--- src/rtl/noc_pkt_pkg.sv ---
// Shared definitions for the serial NoC packetizer and anything that needs
// to build or decode its flits (e.g. a depacketizer golden model).
//   - flit control-bit offsets, counted down from the flit MSB
//   - calc_num_flits(): number of flits needed to carry a payload word
//   - state_t: packetizer FSM states
package noc_pkt_pkg;

  // Offsets from the flit MSB: [FW-1] valid, [FW-2] head, [FW-3] tail.
  localparam int VALID_OFS  = 0;
  localparam int HEAD_OFS   = 1;
  localparam int TAIL_OFS   = 2;
  localparam int CTRL_BITS  = 3;

  typedef enum logic {
    IDLE = 1'b0,
    SEND = 1'b1
  } state_t;

  // The head flit carries the destination and therefore less payload than
  // body/tail flits; everything that does not fit in the head is spread over
  // BODY_PL-wide follow-on flits.
  function automatic int calc_num_flits(input int width_in, input int flit_width,
                                        input int addr_w, input int vc_w);
    int head_pl;
    int body_pl;
    head_pl = flit_width - CTRL_BITS - addr_w - vc_w;
    body_pl = flit_width - CTRL_BITS - vc_w;
    if (width_in <= head_pl) return 1;
    return 1 + (width_in - head_pl + body_pl - 1) / body_pl;
  endfunction

endpackage

--- src/rtl/flit_slicer.sv ---
// Combinational flit builder: selects flit number idx of a packet carrying
// (data, dst, vc) and formats it as
//   head flit : {valid, head=1, tail, vc, dst, payload[HEAD_PL]}
//   body/tail : {valid, head=0, tail, vc, payload[BODY_PL]}
// Payload is taken MSB first, left-aligned in its field, zero-padded below.
// Ports:
//   data [WIDTH_IN]         payload word
//   dst  [ADDRESS_WIDTH]    destination router
//   vc   [VC_ADDRESS_WIDTH] virtual channel
//   idx  [CNT_W]            flit index within the packet (0 = head)
//   flit [FLIT_WIDTH]       formatted flit
module flit_slicer
  import noc_pkt_pkg::*;
#(
  parameter  int ADDRESS_WIDTH    = 4,
  parameter  int VC_ADDRESS_WIDTH = 1,
  parameter  int WIDTH_IN         = 20,
  parameter  int FLIT_WIDTH       = 12,
  localparam int HEAD_PL   = FLIT_WIDTH - CTRL_BITS - ADDRESS_WIDTH - VC_ADDRESS_WIDTH,
  localparam int BODY_PL   = FLIT_WIDTH - CTRL_BITS - VC_ADDRESS_WIDTH,
  localparam int NUM_FLITS = calc_num_flits(WIDTH_IN, FLIT_WIDTH, ADDRESS_WIDTH,
                                            VC_ADDRESS_WIDTH),
  localparam int CNT_W     = (NUM_FLITS > 1) ? $clog2(NUM_FLITS) : 1
) (
  input  logic [WIDTH_IN-1:0]         data,
  input  logic [ADDRESS_WIDTH-1:0]    dst,
  input  logic [VC_ADDRESS_WIDTH-1:0] vc,
  input  logic [CNT_W-1:0]            idx,
  output logic [FLIT_WIDTH-1:0]       flit
);

  // The word is left-aligned in a vector with at least BODY_PL spare zero
  // bits at the bottom, so any flit's slice (including the padded last one,
  // or a body slice when NUM_FLITS is 1) stays in range.
  localparam int EXT_W = HEAD_PL + NUM_FLITS * BODY_PL;

  logic [EXT_W-1:0] ext;
  logic [EXT_W-1:0] shifted;
  int               shift_amt;
  logic             last;

  always_comb begin
    ext       = {data, {(EXT_W - WIDTH_IN){1'b0}}};
    shifted   = ext;
    shift_amt = 0;
    last      = (idx == CNT_W'(NUM_FLITS - 1));
    flit      = '0;
    flit[FLIT_WIDTH-1-VALID_OFS] = 1'b1;
    flit[FLIT_WIDTH-1-HEAD_OFS]  = (idx == '0);
    flit[FLIT_WIDTH-1-TAIL_OFS]  = last;
    flit[FLIT_WIDTH-1-CTRL_BITS -: VC_ADDRESS_WIDTH] = vc;
    if (idx == '0) begin
      flit[FLIT_WIDTH-1-CTRL_BITS-VC_ADDRESS_WIDTH -: ADDRESS_WIDTH] = dst;
      flit[HEAD_PL-1:0] = ext[EXT_W-1 -: HEAD_PL];
    end else begin
      // Skip the head payload and the preceding body flits.
      shift_amt         = HEAD_PL + (int'(idx) - 1) * BODY_PL;
      shifted           = ext << shift_amt;
      flit[BODY_PL-1:0] = shifted[EXT_W-1 -: BODY_PL];
    end
  end

endmodule

--- src/rtl/packetizer_serial.sv ---
// Serial packetizer: accepts one (data, dst, vc) word and streams it as
// NUM_FLITS flits, one per cycle, onto a FLIT_WIDTH-wide injection port.
// Ports:
//   clk, rst_n        clock, synchronous active-low reset
//   data_in/dst_in/vc_in, valid_in, ready_out   upstream word interface
//   data_out, valid_out, ready_in               downstream flit interface
//   busy              high while a packet is in flight
//   fsm_state         current FSM state (observation only)
// Handshake: a transfer happens on a clock edge where valid & ready are both
// high. valid is never withdrawn and its data never changes until the
// transfer occurs. ready_out is combinational from ready_in, so a new word
// can be taken on the same edge as the previous packet's tail.
module packetizer_serial
  import noc_pkt_pkg::*;
#(
  parameter  int ADDRESS_WIDTH    = 4,
  parameter  int VC_ADDRESS_WIDTH = 1,
  parameter  int WIDTH_IN         = 20,
  parameter  int FLIT_WIDTH       = 12,
  localparam int NUM_FLITS = calc_num_flits(WIDTH_IN, FLIT_WIDTH, ADDRESS_WIDTH,
                                            VC_ADDRESS_WIDTH),
  localparam int CNT_W     = (NUM_FLITS > 1) ? $clog2(NUM_FLITS) : 1
) (
  input  logic                        clk,
  input  logic                        rst_n,
  input  logic [WIDTH_IN-1:0]         data_in,
  input  logic [ADDRESS_WIDTH-1:0]    dst_in,
  input  logic [VC_ADDRESS_WIDTH-1:0] vc_in,
  input  logic                        valid_in,
  output logic                        ready_out,
  output logic [FLIT_WIDTH-1:0]       data_out,
  output logic                        valid_out,
  input  logic                        ready_in,
  output logic                        busy,
  output state_t                      fsm_state
);

  logic [WIDTH_IN-1:0]         data_q;
  logic [ADDRESS_WIDTH-1:0]    dst_q;
  logic [VC_ADDRESS_WIDTH-1:0] vc_q;
  logic [CNT_W-1:0]            idx;

  logic [WIDTH_IN-1:0]         sel_data;
  logic [ADDRESS_WIDTH-1:0]    sel_dst;
  logic [VC_ADDRESS_WIDTH-1:0] sel_vc;
  logic [CNT_W-1:0]            sel_idx;
  logic [FLIT_WIDTH-1:0]       next_flit;
  logic                        last;
  logic                        accept;

  assign last      = (idx == CNT_W'(NUM_FLITS - 1));
  assign ready_out = (fsm_state == IDLE) | ((fsm_state == SEND) & last & ready_in);
  assign accept    = valid_in & ready_out;

  // One slicer serves both cases: on accept it formats the head of the
  // incoming word, otherwise the next flit of the latched word.
  always_comb begin
    sel_data = data_q;
    sel_dst  = dst_q;
    sel_vc   = vc_q;
    sel_idx  = idx + CNT_W'(1);
    if (accept) begin
      sel_data = data_in;
      sel_dst  = dst_in;
      sel_vc   = vc_in;
      sel_idx  = '0;
    end
  end

  flit_slicer #(
    .ADDRESS_WIDTH    (ADDRESS_WIDTH),
    .VC_ADDRESS_WIDTH (VC_ADDRESS_WIDTH),
    .WIDTH_IN         (WIDTH_IN),
    .FLIT_WIDTH       (FLIT_WIDTH)
  ) u_slicer (
    .data (sel_data),
    .dst  (sel_dst),
    .vc   (sel_vc),
    .idx  (sel_idx),
    .flit (next_flit)
  );

  always_ff @(posedge clk) begin
    if (!rst_n) begin
      fsm_state <= IDLE;
      valid_out <= 1'b0;
      data_out  <= '0;
      busy      <= 1'b0;
      idx       <= '0;
      data_q    <= '0;
      dst_q     <= '0;
      vc_q      <= '0;
    end else begin
      case (fsm_state)
        IDLE: begin
          if (accept) begin
            data_q    <= data_in;
            dst_q     <= dst_in;
            vc_q      <= vc_in;
            idx       <= '0;
            data_out  <= next_flit;
            valid_out <= 1'b1;
            busy      <= 1'b1;
            fsm_state <= SEND;
          end
        end
        SEND: begin
          // valid_out is always high here, so ready_in alone is the handshake.
          if (ready_in) begin
            if (!last) begin
              idx      <= sel_idx;
              data_out <= next_flit;
            end else if (accept) begin
              // Tail leaves and the next head follows with no idle cycle.
              data_q   <= data_in;
              dst_q    <= dst_in;
              vc_q     <= vc_in;
              idx      <= '0;
              data_out <= next_flit;
            end else begin
              idx       <= '0;
              data_out  <= '0;
              valid_out <= 1'b0;
              busy      <= 1'b0;
              fsm_state <= IDLE;
            end
          end
        end
      endcase
    end
  end

endmodule

--- config.mk ---
export PLATFORM = ihp-sg13g2
export DESIGN_NAME = packetizer_serial
export DESIGN_NICKNAME = d
export VERILOG_FILES = /design/src/rtl/noc_pkt_pkg.sv /design/src/rtl/flit_slicer.sv /design/src/rtl/packetizer_serial.sv
export SDC_FILE = /design/constraint.sdc
export NUM_CORES = 1
export LEC_CHECK = 0
export ABC_AREA = 1
export BUFFER_PORTS_ARGS = -buffer_cell sg13g2_buf_2
export CELL_PAD_IN_SITES_DETAIL_PLACEMENT = 1
export CELL_PAD_IN_SITES_GLOBAL_PLACEMENT = 1
export CORE_MARGIN = 17
export CORE_UTILIZATION = 48
export CTS_BUF_LIST = sg13g2_buf_8
export DETAILED_ROUTE_END_ITERATION = 16
export PLACE_DENSITY = 0.87
export SLEW_MARGIN = 20
export SYNTH_ARGS = -nofsm -noshare
export SYNTH_HDL_FRONTEND = slang
export SYNTH_SLANG_ARGS = --single-unit
export TNS_END_PERCENT = 50
--- constraint.sdc ---
create_clock -name clk -period 2.9 [get_ports clk]
set_input_delay 0.435 -clock clk [delete_from_list [all_inputs] [get_ports clk]]
set_output_delay 0.435 -clock clk [all_outputs]
set_load 0.005 [all_outputs]
--- ihp-sg13g2_excerpts/config.mk ---
# From ihp-sg13g2/config.mk (excerpt)
# The design's config.mk overrides what is set with ?=.
export DONT_USE_CELLS += \
sg13g2_lgcp_1 \
sg13g2_sighold \
sg13g2_slgcp_1 \
sg13g2_dfrbp_2
export IO_PLACER_V ?= Metal2
export IO_PLACER_H ?= Metal3
export CORE_MARGIN ?= 17.5
export PLACE_DENSITY ?= 0.65
export MIN_ROUTING_LAYER    ?= Metal2
export MAX_ROUTING_LAYER    ?= Metal5
--- ihp-sg13g2_excerpts/tech.lef ---
# From ihp-sg13g2/lef/sg13g2_tech.lef (excerpt)
LAYER Metal2
  TYPE ROUTING ;
  DIRECTION VERTICAL ;
  PITCH 0.48 ;
  WIDTH 0.20 ;
END Metal2
LAYER Metal3
  TYPE ROUTING ;
  DIRECTION HORIZONTAL ;
  PITCH 0.42 ;
  WIDTH 0.20 ;
END Metal3
LAYER Metal4
  TYPE ROUTING ;
  DIRECTION VERTICAL ;
  PITCH 0.48 ;
  WIDTH 0.20 ;
END Metal4
LAYER Metal5
  TYPE ROUTING ;
  DIRECTION HORIZONTAL ;
  PITCH 0.42 ;
  WIDTH 0.20 ;
END Metal5
# From ihp-sg13g2/lef/sg13g2_stdcell.lef (excerpt)
SITE CoreSite
  CLASS CORE ;
  SIZE 0.48 BY 3.78 ;
END CoreSite
--- ihp-sg13g2_excerpts/setRC.tcl ---
# From ihp-sg13g2/setRC.tcl (excerpt)
# kohm/um and pF/um, for estimates until the routed wires are extracted.
set_layer_rc -layer Metal2 -resistance 2.53519E-03 -capacitance 1.69121E-04
set_layer_rc -layer Metal3 -resistance 1.54329E-03 -capacitance 1.82832E-04
set_layer_rc -layer Metal4 -resistance 6.31424E-04 -capacitance 1.66454E-04
set_layer_rc -layer Metal5 -resistance 6.84051E-04 -capacitance 8.57431E-05
set_wire_rc -signal -resistance 2.07259E-03 -capacitance 1.73072E-04
set_wire_rc -clock -resistance 2.48603E-03 -capacitance 1.44812E-04
--- ihp-sg13g2_excerpts/cells.lib ---
/* Parts of the Liberty data used for synthesis and timing (excerpt, values as in the source). It
   holds, for a selection of cell families, the type with the most instances after synthesis of run
   1. Some cells of the worst setup path after synthesis of run 1 are included. Delay tables are
   given for some arcs of that path, cut to the rows and columns near its slews and loads. Further
   tables are examples, with their first few index points only. Other cells, attributes and tables
   are omitted. */
/* ihp-sg13g2/lib/sg13g2_stdcell_typ_1p20V_25C.lib */
library (sg13g2_stdcell_typ_1p20V_25C) {
  delay_model : table_lookup;
  capacitive_load_unit (1,pf);
  leakage_power_unit : "1pW";
  time_unit : "1ns";
  voltage_unit : "1V";
  nom_temperature : 25;
  nom_voltage : 1.2;
  operating_conditions (sg13g2_stdcell_typ_1p20V_25C) {
    process : 1;
    temperature : 25;
    voltage : 1.2;
  }
  power_lut_template (POWER_7x7ds1) {
    variable_1 : input_transition_time;
    variable_2 : total_output_net_capacitance;
  }
  lu_table_template (TIMING_DELAY_7x7ds1) {
    variable_1 : input_net_transition;
    variable_2 : total_output_net_capacitance;
  }
  power_lut_template (passive_POWER_7x1ds1) {
    variable_1 : input_transition_time;
  }
  cell (sg13g2_a21oi_1) {
    area : 9.072;
    cell_leakage_power : 114.477;
    pin (Y) {
      direction : "output";
      function : "!((A1*A2)+B1)";
    }
    pin (A1) {
      direction : "input";
      capacitance : 0.00301392;
    }
    pin (A2) {
      direction : "input";
      capacitance : 0.00304949;
    }
    pin (B1) {
      direction : "input";
      capacitance : 0.00287829;
    }
  }
  cell (sg13g2_buf_4) {
    area : 14.5152;
    pin (X) {
      direction : "output";
      function : "A";
      timing () {
        related_pin : "A";
        timing_sense : positive_unate;
        timing_type : combinational;
        cell_fall (TIMING_DELAY_7x7ds1) {
          index_1 ("0.0186, 0.0966");
          index_2 ("0.001, 0.0936");
          values ( \
            "0.0624446, 0.126646", \
            "0.0998451, 0.165055" \
          );
        }
      }
    }
    pin (A) {
      direction : "input";
      capacitance : 0.00370215;
    }
  }
  cell (sg13g2_dfrbpq_1) {
    area : 48.9888;
    cell_leakage_power : 510.516;
    pin (Q) {
      direction : "output";
      function : "IQ";
    }
    pin (CLK) {
      direction : "input";
      capacitance : 0.00276968;
      internal_power () {
        rise_power (passive_POWER_7x1ds1) {
          index_1 ("0.0186, 0.0966, 0.174");
          values ( \
            "0.0110468, 0.0106605, 0.0106869" \
          );
        }
      }
    }
    pin (D) {
      direction : "input";
      capacitance : 0.00141962;
    }
    pin (RESET_B) {
      direction : "input";
      capacitance : 0.00508666;
    }
    ff (IQ,IQN) {
      clear : "RESET_B'";
      clocked_on : "CLK";
      next_state : "D";
    }
  }
  cell (sg13g2_inv_1) {
    area : 5.4432;
    cell_leakage_power : 63.0032;
    pin (Y) {
      direction : "output";
      function : "!(A)";
    }
    pin (A) {
      direction : "input";
      capacitance : 0.00286745;
    }
  }
  cell (sg13g2_inv_2) {
    area : 7.2576;
    pin (Y) {
      direction : "output";
      function : "!(A)";
      timing () {
        related_pin : "A";
        timing_sense : negative_unate;
        timing_type : combinational;
        cell_rise (TIMING_DELAY_7x7ds1) {
          index_1 ("0.0186, 0.0966");
          index_2 ("0.001, 0.0468");
          values ( \
            "0.0178818, 0.0843021", \
            "0.0336635, 0.126716" \
          );
        }
      }
    }
    pin (A) {
      direction : "input";
      capacitance : 0.00567488;
    }
  }
  cell (sg13g2_nand2_1) {
    area : 7.2576;
    cell_leakage_power : 81.2456;
    pin (Y) {
      direction : "output";
      function : "!(A*B)";
      internal_power () {
        related_pin : "B";
        rise_power (POWER_7x7ds1) {
          index_1 ("0.0186, 0.0966, 0.174");
          index_2 ("0.001, 0.0234");
          values ( \
            "0.00191815, 0.00206323", \
            "0.00176814, 0.00192937", \
            "0.00188254, 0.00186873" \
          );
        }
      }
    }
    pin (A) {
      direction : "input";
      capacitance : 0.00288593;
    }
    pin (B) {
      direction : "input";
      capacitance : 0.00297812;
    }
  }
  cell (sg13g2_nand3_1) {
    area : 9.072;
    pin (Y) {
      direction : "output";
      function : "!(A*B*C)";
      timing () {
        related_pin : "C";
        timing_sense : negative_unate;
        timing_type : combinational;
        cell_fall (TIMING_DELAY_7x7ds1) {
          index_1 ("0.0186, 0.0966");
          index_2 ("0.001, 0.0234");
          values ( \
            "0.0571511, 0.192513", \
            "0.0828929, 0.223763" \
          );
        }
      }
    }
    pin (A) {
      direction : "input";
      capacitance : 0.00287977;
    }
    pin (B) {
      direction : "input";
      capacitance : 0.00300949;
    }
    pin (C) {
      direction : "input";
      capacitance : 0.00297917;
    }
  }
  cell (sg13g2_nor2_1) {
    area : 7.2576;
    pin (Y) {
      direction : "output";
      function : "!(A+B)";
      timing () {
        related_pin : "B";
        timing_sense : negative_unate;
        timing_type : combinational;
        cell_fall (TIMING_DELAY_7x7ds1) {
          index_1 ("0.0186, 0.0966");
          index_2 ("0.001, 0.0234");
          values ( \
            "0.0219387, 0.0737406", \
            "0.0431965, 0.119781" \
          );
        }
      }
    }
    pin (A) {
      direction : "input";
      capacitance : 0.00304068;
    }
    pin (B) {
      direction : "input";
      capacitance : 0.00291906;
    }
  }
  cell (sg13g2_o21ai_1) {
    area : 9.072;
    cell_leakage_power : 126.64;
    pin (Y) {
      direction : "output";
      function : "!((A1+A2)*B1)";
    }
    pin (A1) {
      direction : "input";
      capacitance : 0.00337155;
    }
    pin (A2) {
      direction : "input";
      capacitance : 0.0033406;
    }
    pin (B1) {
      direction : "input";
      capacitance : 0.00320963;
    }
  }
}
Yosys cells after proc, flatten, opt, wreduce, memory -nomap -nowiden
Index checks and enable logic that the tools add are counted.

Add/sub/neg operators: 3. Multipliers: 0. Divide/modulo/power cells: 0. Order comparisons: 0. Eq/ne operators: 6. Shift-type cells: 1. Mux-type cells: 32. Bitwise operators: 5. Reduce and logical (&&, ||, !) cells: 4.

Operators with widths (count): two-way mux 20 bit (3); two-way mux 12 bit (4); one-hot mux 20 bit (2 select lines) (1); adder 4 x 32 -> 32 bit, first input constant (1); left shift 28 x 32 -> 28 bit (1); one-hot mux 12 bit (2 select lines) (1); two-way mux 4 bit (3); two-way mux 1 bit (10); two-way mux 2 bit (4); two-way mux 8 bit (1); one-hot mux 4 bit (2 select lines) (1); inequality test 2 bit, second input constant (3); one-hot mux 1 bit (2 select lines) (3); equality test 2 bit, second input constant (2); one-hot mux 2 bit (2 select lines) (1); AND reduction 2 bit (2); AND reduction 4 bit (1); AND 1 bit (3); subtractor 2 x 1 -> 3 bit, second input constant (1); adder 2 x 1 -> 2 bit, second input constant (1); zero test 2 bit (1); inequality test 2 x 1 -> 1 bit, second input constant (1); NOT 1 bit (1); bitwise OR 1 bit (1).

Register bits: 41. Bits in latches: 0. Bits in writable memories: 0. Memory bits (read-only): 0. Input bits: 29. Output and inout port bits: 16. Logic and storage cells: 58. Memories: 0.

Depth between registers and ports, before layout
Gate-level depths: netlist of run 1.

Depth after elaboration: 14. Mapped depth: 11. Mapped depth without buffers: 10.

Hierarchy
From an unflattened synthesis of run 1, not the netlist that was laid out.

Cell total of the unflattened synthesis: 260. Area total of the unflattened synthesis: 4225.7 µm².

Modules (own cells, without submodules): packetizer_serial (times used 1, cells an instance 219, area an instance 3824.8 µm², sequential area each 2008.5 µm²); flit_slicer (times used 1, cells an instance 41, area an instance 401.0 µm², sequential area each 0.0 µm²).

Least setup slack after synthesis of run 1
No wires, ideal clock.

Path type: input to register. Start: input valid_in. End: register data_out[7]. Setup time: 0.126 ns. Arrival time: 1.067 ns. Required time: 2.774 ns. Setup slack: 1.708 ns. Stages on the path: 9. Buffers on the path: 1. Path through: buf_4 > inv_1 > nor2_1 > nor3_2 > nand2_2 > inv_2 > nand3_1 > nor2b_1 > a21oi_1.

Longest elaborated chain between the ends: 10. Elaborated cells on any way between the ends: 16. Classes of those cells: add/sub (2); eq/ne (1); shift (1); mux (9); bitwise (1); reduce/logical (2).

RTL lines: start: declaration (line packetizer_serial.sv:29) `input logic valid_in,`; AND 1 bit * (line packetizer_serial.sv:53) `assign accept = valid_in & ready_out;`; two-way mux 2 bit (line packetizer_serial.sv:62) `if (accept) begin`; subtractor 2 x 1 -> 3 bit (line flit_slicer.sv:57) `shift_amt = HEAD_PL + (int'(idx) - 1) * BODY_PL;`; adder 4 x 32 -> 32 bit (line flit_slicer.sv:57); left shift 28 x 32 -> 28 bit (line flit_slicer.sv:58) `shifted = ext << shift_amt;`; two-way mux 8 bit (line flit_slicer.sv:52) `if (idx == '0) begin`; two-way mux 12 bit (line packetizer_serial.sv:113) `end else if (accept) begin`; two-way mux 12 bit (line packetizer_serial.sv:110) `if (!last) begin`; two-way mux 12 bit (line packetizer_serial.sv:109) `if (ready_in) begin`; one-hot mux 12 bit (2 select lines) (line packetizer_serial.sv:94) `case (fsm_state)`; end signal: assignment (line packetizer_serial.sv:101) `data_out <= next_flit;`; end signal: assignment (line packetizer_serial.sv:112) `data_out <= next_flit;`; end signal: assignment (line packetizer_serial.sv:119) `data_out <= next_flit;`; end: declaration (line packetizer_serial.sv:31) `output logic [FLIT_WIDTH-1:0] data_out,`.

Mark *: on every way between the ends. The rest lies on a longest branch, timed or not. The select of a mux whose other input is x is not followed. A chain may end at the register's enable or synchronous reset.

Worst setup path in the final report of run 1
Start: register idx[0]. End: register data_out[3].

Longest elaborated chain between the ends: 14. Elaborated cells on any way between the ends: 20. Classes of those cells: add/sub (3); eq/ne (2); shift (1); mux (8); bitwise (4); reduce/logical (2).

RTL lines: start: declaration (line packetizer_serial.sv:41) `logic [CNT_W-1:0] idx;`; start signal: assignment (line packetizer_serial.sv:111) `idx <= sel_idx;`; equality test 2 bit (line packetizer_serial.sv:51) `assign last = (idx == CNT_W'(NUM_FLITS - 1));`; AND 1 bit (2 in series) (line packetizer_serial.sv:52) `assign ready_out = (fsm_state == IDLE) | ((fsm_state == SEND) & last & ready_in);`; bitwise OR 1 bit (line packetizer_serial.sv:52); AND 1 bit (line packetizer_serial.sv:53); two-way mux 2 bit (line packetizer_serial.sv:62); subtractor 2 x 1 -> 3 bit (line flit_slicer.sv:57); adder 4 x 32 -> 32 bit (line flit_slicer.sv:57); left shift 28 x 32 -> 28 bit (line flit_slicer.sv:58); two-way mux 8 bit (line flit_slicer.sv:52); two-way mux 12 bit (line packetizer_serial.sv:113); two-way mux 12 bit (line packetizer_serial.sv:110); two-way mux 12 bit (line packetizer_serial.sv:109); one-hot mux 12 bit (2 select lines) (line packetizer_serial.sv:94).

Several ways; a longest one is shown, not always the timed one. The select of a mux whose other input is x is not followed.

Use of the excerpt's cells after synthesis of run 1
Instances and area: dfrbpq_1 (count 41, area of all instances 2008.5 µm²); nand2_1 (count 41, area of all instances 297.6 µm²); inv_1 (count 28, area of all instances 152.4 µm²); o21ai_1 (count 23, area of all instances 208.7 µm²); a21oi_1 (count 20, area of all instances 181.4 µm²); nand3_1 (count 18, area of all instances 163.3 µm²); nor2_1 (count 13, area of all instances 94.3 µm²); buf_4 (count 6, area of all instances 87.1 µm²); inv_2 (count 1, area of all instances 7.3 µm²); other types (17) (count 59, area of all instances 627.7 µm²); total (count 250, area of all instances 3828.3 µm²).

Worst setup path after synthesis of run 1, arc by arc
No wires, ideal clock.

Path type: input to register. Arrival at the input port: 0.4350 ns.

Arc by arc: buf_4 (timing arc A to X, transitions fall to fall, slew at the input 0.0000 ns, load capacitance 0.0313 pF, arc delay 0.0745 ns, arrival at the output 0.5095 ns); inv_1 (timing arc A to Y, transitions fall to rise, slew at the input 0.0379 ns, load capacitance 0.0061 pF, arc delay 0.0413 ns, arrival at the output 0.5507 ns); nor2_1 (timing arc B to Y, transitions rise to fall, slew at the input 0.0364 ns, load capacitance 0.0081 pF, arc delay 0.0451 ns, arrival at the output 0.5958 ns); nor3_2 (timing arc C to Y, transitions fall to rise, slew at the input 0.0491 ns, load capacitance 0.0181 pF, arc delay 0.1336 ns, arrival at the output 0.7294 ns); nand2_2 (timing arc A to Y, transitions rise to fall, slew at the input 0.1504 ns, load capacitance 0.0117 pF, arc delay 0.0890 ns, arrival at the output 0.8184 ns); inv_2 (timing arc A to Y, transitions fall to rise, slew at the input 0.0679 ns, load capacitance 0.0124 pF, arc delay 0.0486 ns, arrival at the output 0.8670 ns); nand3_1 (timing arc C to Y, transitions rise to fall, slew at the input 0.0411 ns, load capacitance 0.0022 pF, arc delay 0.0721 ns, arrival at the output 0.9391 ns); nor2b_1 (timing arc B_N to Y, transitions fall to fall, slew at the input 0.0475 ns, load capacitance 0.0030 pF, arc delay 0.0763 ns, arrival at the output 1.0154 ns); a21oi_1 (timing arc A1 to Y, transitions fall to rise, slew at the input 0.0247 ns, load capacitance 0.0014 pF, arc delay 0.0513 ns, arrival at the output 1.0667 ns).

Arrival time: 1.0667 ns. Required time: 2.7743 ns. Setup slack: 1.7076 ns.

==> run summary, run 1 <==
Clock root cell: buf_8
Worst VDD drop: 0.00399 V
DRC viols: 0
Routability cong.: 0.487
CP max FO: 8
CTS Buf Count: 9
Largest net degree at the start of global routing: 9
Post-layout min period: 1.58 ns
Vias: 1773
Setup violators final: 0
Initial DRT Pass Iterations: 4
Seq/Total Area, Yosys: 52.5%
Ratio of cells with drive above 1 in the final layout: 17.4%
Nets: 375
Mapped Cells: 250
Clock sinks: 41
Core Area: 7720 um^2
Max-cap viol count: 0
Library cells used by synthesis: 26
Final Cycle Share: 54.4%
Post-synthesis xor/xnor area fraction: 0%
WP data required: 2.95 ns
Post-synthesis simple-gate area fraction: 27.5%
Die area: 15200 um^2
Largest family of logic cells by synthesized area: simple AND/OR/NAND/NOR gates
Worst-margin pin slew: 0.208 ns
WL/cell: 22.6 um
Inst Count DP: 335
Power Dens Cells: 285 nW/um^2
Die height: 123 um
Final TNS setup: 0 ns
Complex-gate fraction of the synthesized area: 10.5%
Post-Layout Cell Count: 351
Mean post-synth cell area: 15.3 um^2
First-pass GRT wire length: 12800 um
Hold buffers post-CTS: 0
CP arrival: 1.63 ns
Clock Latency Late Sink: 0.17 ns
Number of gates resized after CTS: 0
Vias in the first global route: 1963
Ys Warns: 1
Share of the synthesized area in the top cell type: 52.5%
Slew Limit Fails: 0
Mux contribution to synthesized area: 0%
Clock Skew: 0.00291 ns
Remaining global-route overflow: 0
RSZ-0062 raised after global routing: false
Worst slew margin: 91.7%
CP Capture Type: flip-flop
Postcts setup bufs: 0
List of most frequent post-synthesis cells: dfrbpq_1 (41), nand2_1 (41), inv_1 (28)
#FFs+latches synth: 41
# Taps: 0
Initial Util: 49.6%
DP Worst Slack: 1.17 ns
Slack of the critical path: 1.32 ns
Post-route ant nets: 0
Run status: complete, no violations
H-tree depth: 3
# diodes: 0
Estimated wirelength of the detail-placed design: 6150 um
Row count: 23
Initial antenna violation count: 0
Via-to-Cell Ratio: 5.05
Worst hold path class: reg2reg
Cell taking the most area after synthesis: dfrbpq_1
PortBufs: 44
DR WL Metal4: 90 um
CTS tree: built
DRT iter0 DRCs: 108
Max-fanout violation count: 0
Num ports: 45
Die W: 123 um
DR WL Metal3: 3190 um
Max Freq: 634 MHz
Post-synthesis cell area: 3830 um^2
Final wirelength: 7920 um
Total GRT Usage: 7.53%
Fin util: 60.8%
Setup crit start kind: flip-flop
Worst Path Class, Setup: reg2reg
Layout area overhead: 22.7%
Leakage Power: 173 nW
WL Metal2: 4640 um
Hold Fails Final Rpt: 0
Main synth FF type: dfrbpq_1
Max clock buf depth: 2
Synth top area cells: dfrbpq_1 (52%), nand2_1 (7.8%), o21ai_1 (5.5%)
Clock Pin Slew Worst Setup and Hold Paths: 0.03 ns
## report_power, final
group,switching [mW],internal [mW]
Combinational,0.0734,0.0492
Sequential,0.0112,0.810
Clock,0.158,0.235
## layer usage
metal	part of all wire, %	GRT usage [%]	vias to the layer above
Metal1	-	-	994
Metal2	59	21.2	768
Metal3	40	10.4	11
Metal4	1.1	0	0
Metal5	0	0	-
## area by class of cell
| cell class | instances | area [um^2] |
|---|---|---|
| Fill cell | 559 | 3020 |
| Sequential cell | 41 | 2010 |
| Multi-Input combinational cell | 164 | 1460 |
| Timing Repair Buffer | 59 | 508 |
| Tie cell | 41 | 298 |
| Clock buffer | 9 | 212 |
| Inverter | 30 | 178 |
| Clock inverter | 7 | 38.1 |
## metrics by stage
step                power (mW)  hold WS (ns)  instance area, um^2
floorplan                0.907         0.266                 4120
global placement         0.944         0.279                 4450
detailed placement       0.950         0.282                 4450
CTS                       1.34         0.291                 4700
global route              1.39         0.303                 4700
finish                    1.34         0.284                 4700
## sequential cells by signal (all words and copies together) (netlist names)
signal / cells
data_out: 12
data_q: 20
idx: 2
fsm_state: 1
vc_q: 1
dst_q: 4
busy: 1
## layout by cell type, fill, tap and decap left out, types with 3 or more instances in the layout
cell type / instances
buf_1: 15
nand4_1: 5
and2_1: 9
buf_2: 44
inv_1: 35
o21ai_1: 23
nor2_1: 13
nand2_2: 4
nand2b_1: 7
tiehi: 41
buf_8: 9
a21oi_1: 20
nand2_1: 41
nand3b_1: 3
nor2b_1: 9
dfrbpq_1: 41
nand3_1: 18
and3_1: 7
## path summary, 6_finish.rpt
| path | from | end | slack [ns] | cells past startpoint |
|---|---|---|---|---|
| worst max register to register | idx[0] | data_out[3] | 1.32 | 11 |
| worst min-delay path | data_q[9] | data_q[9] | 0.28 | 2 |
| worst max-delay path | idx[0] | data_out[3] | 1.32 | 11 |
| worst min register to register | data_q[9] | data_q[9] | 0.28 | 2 |
## worst max-delay path, stage by stage (launching register included)
cell      delay, ns
dfrbpq_1       0.30
inv_8          0.06
nand3_1        0.05
nand2_1        0.18
nand2_2        0.10
buf_1          0.17
buf_1          0.20
nand2_1        0.10
o21ai_1        0.08
nand2_1        0.09
nor2b_1        0.08
nor2b_1        0.04
## kinds of logic after synthesis
| group | Yosys count |
|---|---|
| flops | 41 |
| simple gates | 120 |
| compound gates | 44 |
| other cells | 1 |
| buf+inv | 44 |
(Power assumes the default switching activity.)
==> inputs of run 2 (changes only) <==
CORE_UTILIZATION = 40   (was 48)
PLACE_DENSITY = 0.77   (was 0.87)
clock period = 1.28 ns   (was 2.9 ns; I/O delays follow)
==> run 2 against run 1 <==
  * Die area rose by 14%
  * Sequential share of layout area fell by 0.47 points
  * First-iteration DRC count is 15% lower
  * Clock-buffer cell count stayed put
  * Worst hold slack worse by 0.061 ns
  * Core utilization fell by 9.2 points
  * Highest routed layer unchanged
  * Total power increased by 130%
  * Clock power is 130% higher
  * Wire length down 2.4%
  * Non-clock buffer count is 6 higher
  * Maximum frequency is 36% higher
==> run summary, run 2 (synthesis results as in run 1) <==
Largest reg by FF count: data_q
Worst slew margin: 92.3%
PnR Total Power: 3.03 mW
Initial antenna violation count: 0
Area after DPL: 4490 um^2
Slew Limit Fails: 0
Final wirelength: 7730 um
Hold Slack: 0.224 ns
Clock Latency Late Sink: 0.17 ns
Vias in the first global route: 1936
Nets: 381
Setup crit start kind: flip-flop
Estimated wirelength of the detail-placed design: 6210 um
RSZ-0062 raised after global routing: false
Inst Count DP: 340
DRT iter0 DRCs: 92
CTS tree: built
Post-Layout Cell Count: 357
WL/cell: 21.6 um
Post-route ant nets: 0
Vias: 1823
CP Capture Type: flip-flop
Core Area: 9210 um^2
# diodes: 0
Routability cong.: 0.485
Clock sinks: 41
Critical path buffers and inverters: 2
Setup violators final: 0
CP arrival: 1.22 ns
Hold Fails Final Rpt: 0
Worst VDD drop: 0.00638 V
Max Freq: 860 MHz
DRC viols: 0
Worst hold path class: in2reg
Slack of the critical path: 0.117 ns
Total GRT Usage: 6.49%
CP max FO: 8
Die height: 132 um
Worst-margin pin slew: 0.193 ns
Run status: complete, no violations
Crit-path cells: inv_8 -> nand3_1 -> nand2_1 -> nand2_2 -> buf_1 -> nand4_1 -> nand3_1 -> nor2b_1 -> nor2b_1
Max incr delay on CP: 0.23 ns
WP data required: 1.33 ns
Remaining global-route overflow: 0
DP Worst Slack: 0.0803 ns
Max reg flops: 20
Largest net degree at the start of global routing: 9
Layout area overhead: 24.2%
Final instance area: 4750 um^2
# Taps: 0
Final Cycle Share: 90.9%
Via-to-Cell Ratio: 5.11
First-pass GRT wire length: 12400 um
Max clock buf depth: 2
Ratio of cells with drive above 1 in the final layout: 18.8%
R2R setup slack: 0.12 ns
H-tree depth: 3
Clock Skew: 0.00206 ns
Commonest non-fill, non-tap cell in the layout: buf_2
Die W: 132 um
Fin util: 51.6%
CTS Buf Count: 9
Num ports: 45
Hold buffers post-CTS: 0
Clock Pin Slew Worst Setup and Hold Paths: 0.03 ns
Row count: 25
Max-fanout violation count: 0
Post-layout min period: 1.16 ns
Power Dens Cells: 637 nW/um^2
Initial Util: 41.6%
Crit path max-delay cell type: dfrbpq_2
Clock root cell: buf_8
CP top delay family: simple AND/OR/NAND/NOR gates
Leakage Power: 263 nW
Max-cap viol count: 0
Initial DRT Pass Iterations: 4
PortBufs: 44
Worst Path Class, Setup: reg2reg
Final TNS setup: 0 ns
Most frequent cells in the layout: buf_2 (48), tiehi (41), nand2_1 (40), dfrbpq_1 (40), inv_1 (35)
Die area: 17400 um^2
Biggest regs: data_q (20), data_out (12), dst_q (4)
run 2: area by class of cell:
class	count	area (um^2)
inverter	30	178
clock buffer	9	212
fill	678	4450
clock inverter	7	38.1
timing repair buffer	65	559
multi-input combinational	164	1460
tie	41	298
sequential	41	2010
run 2: tightest hold or removal path: cells and delay by family:
| family | cells | cell delay, ns |
|---|---|---|
| AOI/OAI and AO/OA | 2 | 0.11 |
| buffers and inverters | 1 | 0.06 |
run 2: layer usage:
| layer | GRT usage [%] | share of wire (%) | wire [um] | vias up |
|---|---|---|---|---|
| Metal1 | - | - | - | 1006 |
| Metal4 | 0 | 0.78 | 60 | 0 |
| Metal5 | 0 | 0 | 0 | - |
| Metal3 | 10.2 | 44 | 3430 | 12 |
| Metal2 | 16.6 | 55 | 4230 | 805 |
run 2: final timing paths:
path / startpoint / end / depth (start not counted)
hold reg to reg: data_q[8] / data_q[8] / 2
setup / recovery: idx[0] / data_out[2] / 9
hold / removal: data_in[9] / data_q[9] / 3
setup reg to reg: idx[0] / data_out[2] / 9
run 2: power breakdown:
part | internal (mW) | switching [mW]
Sequential | 1.84 | 0.0233
Clock | 0.533 | 0.354
Combinational | 0.117 | 0.165
run 2: what timing repair did:
item / CTS / global route
setup endpoints to repair: 0 / 12
setup buffers: 0 / 1
gates resized for setup: 0 / 4
endpoints found under the hold margin: 0 / 0
